**src/rtl/tick_pwm.sv**
```systemverilog
// -----------------------------------------------------------------------------
// tick_pwm
//
// Programmable PWM generator. It runs on the system clock and is advanced by a
// divided clock from the divider stage. Rising edges of div_clk_in become
// single-cycle ticks. The ticks step a counter through a programmable period,
// and pwm_out is high while the counter is below the programmable duty.
//
// New settings arrive on a valid/ready handshake. In IDLE a nonzero period
// starts the generator at once. In RUN the settings wait in a shadow register
// and are copied to the active set only at a period boundary, so the waveform
// never changes mid-period. If the shadow period is 0, the generator returns
// to IDLE at the next boundary.
//
// Ports
//   clk          system clock, rising edge
//   reset_n      asynchronous active-low reset
//   div_clk_in   divided clock from the divider stage
//   enable       1 = ticks advance the counter, 0 = counter frozen
//   cfg_valid    configuration offered
//   cfg_ready    configuration can be accepted
//   cfg_period   ticks per PWM period (0 = stop)
//   cfg_duty     ticks of high output per period
//   pwm_out      PWM waveform
//   period_done  one-cycle pulse after each period boundary
//   active       1 while running
// -----------------------------------------------------------------------------
module tick_pwm #(
   parameter int WIDTH = 8
) (
   input  logic             clk,
   input  logic             reset_n,
   input  logic             div_clk_in,
   input  logic             enable,
   input  logic             cfg_valid,
   output logic             cfg_ready,
   input  logic [WIDTH-1:0] cfg_period,
   input  logic [WIDTH-1:0] cfg_duty,
   output logic             pwm_out,
   output logic             period_done,
   output logic             active
);

   typedef enum logic {IDLE, RUN} state_t;

   state_t           state_q, state_d;
   logic             div_d;
   logic             tick;
   logic             xfer;
   logic             boundary;
   logic [WIDTH-1:0] cnt;
   logic [WIDTH-1:0] period_a, duty_a;
   logic [WIDTH-1:0] period_s, duty_s;
   logic             shadow_full;

   // div_d resets to 0, so a high div_clk_in on the first cycle after reset
   // is treated as a rising edge.
   assign tick = div_clk_in & ~div_d;
   assign xfer = cfg_valid & cfg_ready;

   // Outputs are decoded from registers only.
   assign active  = (state_q == RUN);
   assign pwm_out = active && (cnt < duty_a);

   always_comb begin
      state_d   = state_q;
      cfg_ready = 1'b1;
      boundary  = 1'b0;
      case (state_q)
         IDLE: begin
            cfg_ready = 1'b1;
            if (xfer && (cfg_period != '0)) state_d = RUN;
         end
         RUN: begin
            cfg_ready = ~shadow_full;
            boundary  = tick && enable && (cnt == period_a - WIDTH'(1));
            // A pending zero period stops the generator at the boundary.
            if (boundary && shadow_full && (period_s == '0)) state_d = IDLE;
         end
         default: state_d = IDLE;
      endcase
   end

   always_ff @(posedge clk or negedge reset_n) begin
      if (!reset_n) state_q <= IDLE;
      else          state_q <= state_d;
   end

   always_ff @(posedge clk or negedge reset_n) begin
      if (!reset_n) begin
         div_d       <= 1'b0;
         period_done <= 1'b0;
         cnt         <= '0;
         period_a    <= '0;
         duty_a      <= '0;
         period_s    <= '0;
         duty_s      <= '0;
         shadow_full <= 1'b0;
      end else begin
         div_d       <= div_clk_in;
         period_done <= 1'b0;
         case (state_q)
            IDLE: begin
               // A zero-period transfer in IDLE is consumed with no effect.
               if (xfer && (cfg_period != '0)) begin
                  period_a <= cfg_period;
                  duty_a   <= cfg_duty;
                  cnt      <= '0;
               end
            end
            RUN: begin
               // cfg_ready is low while shadow_full is set, so a new transfer
               // never coincides with the shadow being drained below.
               if (xfer) begin
                  period_s    <= cfg_period;
                  duty_s      <= cfg_duty;
                  shadow_full <= 1'b1;
               end
               if (boundary) begin
                  cnt         <= '0;
                  period_done <= 1'b1;
                  if (shadow_full) begin
                     period_a    <= period_s;
                     duty_a      <= duty_s;
                     shadow_full <= 1'b0;
                  end
               end else if (tick && enable) begin
                  cnt <= cnt + WIDTH'(1);
               end
            end
            default: ;
         endcase
      end
   end

endmodule

```
**config.mk**
```make
export PLATFORM = ihp-sg13g2
export DESIGN_NAME = tick_pwm
export DESIGN_NICKNAME = d
export VERILOG_FILES = /design/src/rtl/tick_pwm.sv
export SDC_FILE = /design/constraint.sdc
export NUM_CORES = 1
export LEC_CHECK = 0
export BUFFER_PORTS_ARGS = -buffer_cell sg13g2_buf_1
export CORE_MARGIN = 25
export CORE_UTILIZATION = 54
export CTS_CLUSTER_DIAMETER = 80
export DETAILED_ROUTE_END_ITERATION = 10
export GPL_ROUTABILITY_DRIVEN = 1
export HOLD_SLACK_MARGIN = 0.06
export MAX_ROUTING_LAYER = Metal4
export PLACE_DENSITY_LB_ADDON = 0.05
export SYNTH_ARGS = -nofsm -noshare
export SYNTH_HDL_FRONTEND = slang
export SYNTH_SLANG_ARGS = --single-unit
```
**constraint.sdc**
```tcl
create_clock -name clk -period 1.4 [get_ports clk]
set_input_delay 0.28 -clock clk [delete_from_list [all_inputs] [get_ports clk]]
set_output_delay 0.28 -clock clk [all_outputs]
set_load 0.005 [all_outputs]
```
==> results of run 1 <==
==> state kept, by name (all words and copies together), names as in the netlist <==
register and flops:
cnt 8, duty_a 8, duty_s 8, period_a 8, period_s 8, active 1
div_d 1, period_done 1, shadow_full 1
==> worst max-delay path: cells and delay by family, from the launching register on <==
family / cells / cell delay [ns]
compound gates: 1 / 0.17
buf+inv: 3 / 0.29
flops: 1 / 0.20
mux: 1 / 0.20
simple gates: 4 / 0.46
==> metal layers <==
metal	routed length [um]	track usage, %	up-vias
Metal1	-	-	1253
Metal3	4090	10.3	36
Metal4	174	0	0
Metal2	5310	17.5	1068
Metal5	0	-	-
==> cell usage after synthesis <==
master / n
nand4_1: 2
nand2b_1: 4
o21ai_1: 15
buf_1: 10
nor4_2: 3
a21o_1: 7
and4_1: 2
dfrbpq_1: 44
or2_1: 1
a21oi_1: 14
nand2_1: 17
a22oi_1: 3
xor2_1: 2
nor2_1: 31
nor3_2: 1
buf_4: 2
and2_1: 17
nor3_1: 27
buf_2: 2
nor2b_1: 9
a221oi_1: 12
mux2_1: 19
xnor2_1: 5
or4_1: 1
buf_8: 1
nor4_1: 14
nand3b_1: 3
nand3_1: 8
inv_1: 12
==> report_power, final <==
part	internal (W)	switching [W]
combinational	0.000715	0.000584
sequential	0.00239	0.000283
clock	0.000245	0.000288
total	0.00335	0.00115
==> through the flow <==
stage	utilization (%)	hold WS, ns	instance area, um2
floorplan	-	0.273	4650
global placement	61.9	0.297	5170
detailed placement	61.9	0.312	5170
CTS	66.1	0.189	5530
global route	67.9	0.185	5670
finish	67.9	0.197	5670
==> layout make-up <==
cell class                 instances  area, um2  share of cell area, %
multi-input combinational        217       2420                   42.6
sequential                        44       2170                   38.2
timing repair buffer              95        871                   15.4
clock buffer                       9        131                   2.30
inverter                          12       65.3                   1.15
clock inverter                     4       21.8                  0.384
==> logic make-up (layout without fill, tap and decap cells) <==
| family | Yosys count | count (layout) | synth area share [%] |
|---|---|---|---|
| simple gates | 140 | 140 | 27.6 |
| compound gates | 51 | 51 | 12.0 |
| flops | 44 | 44 | 46.3 |
| buf+inv | 27 | 120 | 4.48 |
| mux | 19 | 19 | 7.41 |
| xor+xnor | 7 | 7 | 2.18 |
==> timing repair <==
action | CTS | global route
pin swaps | 11 | 14
setup endpoints to repair | 17 | 28
hold endpoints to repair | 0 | 0
setup buffers | 7 | 4
hold buffers | 0 | 0
resized for setup | 26 | 22
==> final timing paths <==
kind | from | endpoint | slack, ns | depth (start not counted)
max reg2reg | period_a[1] | period_a[2] | -0.05 | 9
min | div_clk_in | div_d | 0.20 | 2
min reg2reg | duty_s[4] | duty_s[4] | 0.32 | 1
max | period_a[1] | period_a[2] | -0.05 | 9
max in group asynchronous | reset_n | cnt[3] | 0.69 | 2
min in group asynchronous | reset_n | period_a[5] | 0.40 | 1
==> metrics, run 1 <==
Synth warnings=1; remaining antenna violation count=0; CTS H-tree lvls=3; Initial DRC Count=184; worst IR drop on VDD=8830 uV; drt via density=6.19; top cells by area, synth=dfrbpq_1, mux2_1, nor3_1, nor2_1, a221oi_1; maxcap violations=0; commonest non-fill, non-tap cell in the layout=buf_1; Root Buffer=buf_4; CTS clk-pin slew, worst paths=0.05 ns; CP startpoint kind=flip-flop; Layout area overhead=21.9%; Final setup violation count=11; Die Y=143 um; RePlAce Congestion=0.588; CP max stage delay=0.20 ns; fin cells=381; core area=0.00836 mm2; failing checks=setup timing; Critical Path AT=1.54 ns; Fin. Hold Viols=0; CP endpoint kind=flip-flop; post-synth cell types=29; share of the yosys chip area belonging to registers=46.3%; skew final=0.00678 ns; CTS buffer count=9; Total GRT Usage=9.36%; IO Port Bufs=24; pin count of the biggest net entering global routing=9; pins over their fanout limit=0; min setup slack post-route=-0.0476 ns; pwr/cell area=794 mW/mm2; drt first pass iters=4; Slew HR=90.2%; Hold Path Class=in2reg; fmax=691 MHz; fraction of layout cells with a size suffix above 1=16.8%; row count=24; Crit Path Category=reg2reg; Seq cells post-synth=44; post-detail-place hpwl=7160 um; Required @ worst endpoint=1.49 ns; RSZ-0062 raised after global routing=yes; Placed Cells=358; Filler cells=431; outcome=complete, but fails checks; Leakage=198 nW; Overflow after GRT=0; Worst Max-Slew Pin Slew=0.246 ns; post-synthesis cell count=288; pre-CTS setup slack=-0.0587 ns; Ports=25; die area=0.0204 mm2; most used cell along the critical path=nor4_2; vias in the first global route=2484; Max clock buf depth=2; most frequent cells in the layout=buf_1, dfrbpq_1, nor2_1, mux2_1, nor3_1; Clk Latency, worst-skew pair=0.23 ns; Syn Area/Cell=16.2 um2; min Tclk post-route=1.45 ns; ordered list of cells on the worst path=nor4_2 -> mux2_1 -> a22oi_1 -> nor4_2 -> buf_2 -> buf_4 -> buf_1 -> and2_1 -> nor4_2; Synth top area share=46.3%; post-synth top area cell=dfrbpq_1; average wire per standard cell=25.1 um; CTS tree=built; initial antenna violation count=0; Crit Path Max Fanout=8; initial core utilization=55.7%; Nets=400; CTS sink count=44; global-route wire length before repair=15300 um; Final Cycle Share=103%; Slowest-stage cell, CP=dfrbpq_2; DR vias=2357; Max Slew Vio Count=0; Die X=143 um; Overall Power=0.00450 W; setup tns final=-0.160 ns; Synthesized Nets=309; drt drc=0; Ant. Diodes=0; tap cell instance count=0; total routed wirelength=9570 um; synthesized area=0.00465 mm2
(Power assumes the default switching activity.)
==> run 2: changes to the inputs <==
--- a/config.mk
+++ b/config.mk
@@ -14,6 +14,7 @@
 export HOLD_SLACK_MARGIN = 0.06
 export MAX_ROUTING_LAYER = Metal4
 export PLACE_DENSITY_LB_ADDON = 0.05
+export REMOVE_ABC_BUFFERS = 1
 export SYNTH_ARGS = -nofsm -noshare
 export SYNTH_HDL_FRONTEND = slang
 export SYNTH_SLANG_ARGS = --single-unit
==> metrics, run 2 (synthesis results as in run 1) <==
Max clock buf depth=2; CTS buffer count=9; Critical Path AT=1.55 ns; Final Cycle Share=104%; DR vias=2308; Required @ worst endpoint=1.50 ns; clock power share=12.3%; Max Slew Vio Count=0; Placed Cells=353; Clk Latency, worst-skew pair=0.23 ns; Fin. Hold Viols=0; NetSw=0.00112 W; CP max stage delay=0.23 ns; Final setup violation count=15; min setup slack post-route=-0.0546 ns; CP endpoint kind=flip-flop; most frequent cells in the layout=buf_1, dfrbpq_1, nor2_1, nor3_1, buf_2; Leakage=200 nW; worst IR drop on VDD=7400 uV; Slowest-stage cell, CP=nor4_2; hold buffers post-CTS=0; placed cell area=0.00520 mm2; fmax=687 MHz; Switching Share=25.2%; drt drc=0; total routed wirelength=9060 um; global-route wire length before repair=14300 um; pin count of the biggest net entering global routing=9; Die X=143 um; pwr/cell area=794 mW/mm2; core area=0.00836 mm2; Internal=0.00332 W; vias in the first global route=2359; row count=24; min Tclk post-route=1.45 ns; fraction of layout cells with a size suffix above 1=15.7%; Slew HR=86.6%; Ports=25; Nets=395; Hold Path Class=in2reg; Worst Max-Slew Pin Slew=0.335 ns; initial core utilization=55.7%; post-detail-place hpwl=7080 um; skew final=0.00618 ns; Overflow after GRT=0; Total GRT Usage=8.87%; Crit Path Category=reg2reg; Root Buffer=buf_4; Layout area overhead=20.3%; pre-CTS setup slack=-0.0536 ns; Overall Power=0.00444 W; tap cell instance count=0; failing checks=setup timing; drt first pass iters=4; initial antenna violation count=0; RePlAce Congestion=0.622; die area=0.0204 mm2; CTS sink count=44; pins over their fanout limit=0; RSZ-0062 raised after global routing=yes; Initial DRC Count=154; average wire per standard cell=24.1 um; CP startpoint kind=flip-flop; CTS H-tree lvls=3; fin cells=376; logic gate share of total power=27.9%; IO Port Bufs=24; commonest non-fill, non-tap cell in the layout=buf_1; Crit Path Max Fanout=6; maxcap violations=0; CTS tree=built; CTS clk-pin slew, worst paths=0.05 ns; drt via density=6.14; ordered list of cells on the worst path=nor4_2 -> mux2_1 -> a22oi_1 -> nor4_2 -> buf_2 -> buf_4 -> buf_2 -> and2_1 -> nor4_1; Die Y=143 um; Final Cell Area=0.00560 mm2; outcome=complete, but fails checks; Ant. Diodes=0; Flop pwr share=59.8%; remaining antenna violation count=0
run 2: cell types whose count changed in the layout (fill, tap and decap cells not counted), sizes merged:
cell and delta:
buf -5
run 2: timing repair:
item,CTS,global route
endpoints found under the setup margin,19,26
hold endpoints to repair,0,0
pin swaps,9,14
setup buffers,6,4
resized for setup,14,19
run 2: path summary, 6_finish.rpt:
check                                 start  slack (ns)  cells past startpoint          end
worst min register to register  period_s[5]        0.30                      2  period_s[5]
worst max-delay path            period_a[2]       -0.05                      9  period_a[3]
min in group asynchronous           reset_n        0.39                      1    duty_s[0]
worst max register to register  period_a[2]       -0.05                      9  period_a[3]
max in group asynchronous           reset_n        0.72                      2    duty_a[6]
worst min-delay path             div_clk_in        0.14                      1        div_d
run 2: layout make-up:
type | instances | area [um2]
sequential | 44 | 2170
multi-input combinational | 217 | 2350
fill | 451 | 2760
timing repair buffer | 90 | 865
inverter | 12 | 65.3
clock inverter | 4 | 21.8
clock buffer | 9 | 131
run 2: critical path, delay by kind of cell, from the launching register on:
| kind | cells | cell delay, ns |
|---|---|---|
| buffers and inverters | 3 | 0.28 |
| AND/OR/NAND/NOR | 4 | 0.52 |
| AO/OA/AOI/OAI | 1 | 0.11 |
| flip-flops | 1 | 0.20 |
| multiplexers | 1 | 0.21 |
run 2: power by group through the flow:
stage | Sequential, W | Clock, W | Combinational (W)
final | 0.00266 | 0.000545 | 0.00124
after global routing | 0.00271 | 0.000614 | 0.00137
after CTS | 0.00265 | 0.000558 | 0.00115
after detailed placement | 0.00267 | 0 | 0.00109
after global placement | 0.00265 | 0 | 0.00105
after floorplan | 0.00260 | 0 | 0.000779
run 2: metal layers:
layer | vias up | routed length, um | track usage (%)
Metal5 | - | 0 | -
Metal4 | 0 | 304 | 0
Metal3 | 51 | 3980 | 10.1
Metal2 | 1014 | 4780 | 16.2
Metal1 | 1243 | - | -
run 2: per-stage QoR:
step | utilization, % | hold slack [ns] | TNS, ns
6_report | 67.0 | 0.136 | -0.426
5_1_grt | 67.0 | 0.112 | -2.81
4_1_cts | 65.2 | 0.128 | -0.296
3_5_place_dp | 62.2 | 0.294 | -0.290
3_3_place_gp | 62.2 | 0.293 | 0
2_1_floorplan | - | 0.273 | -7.27
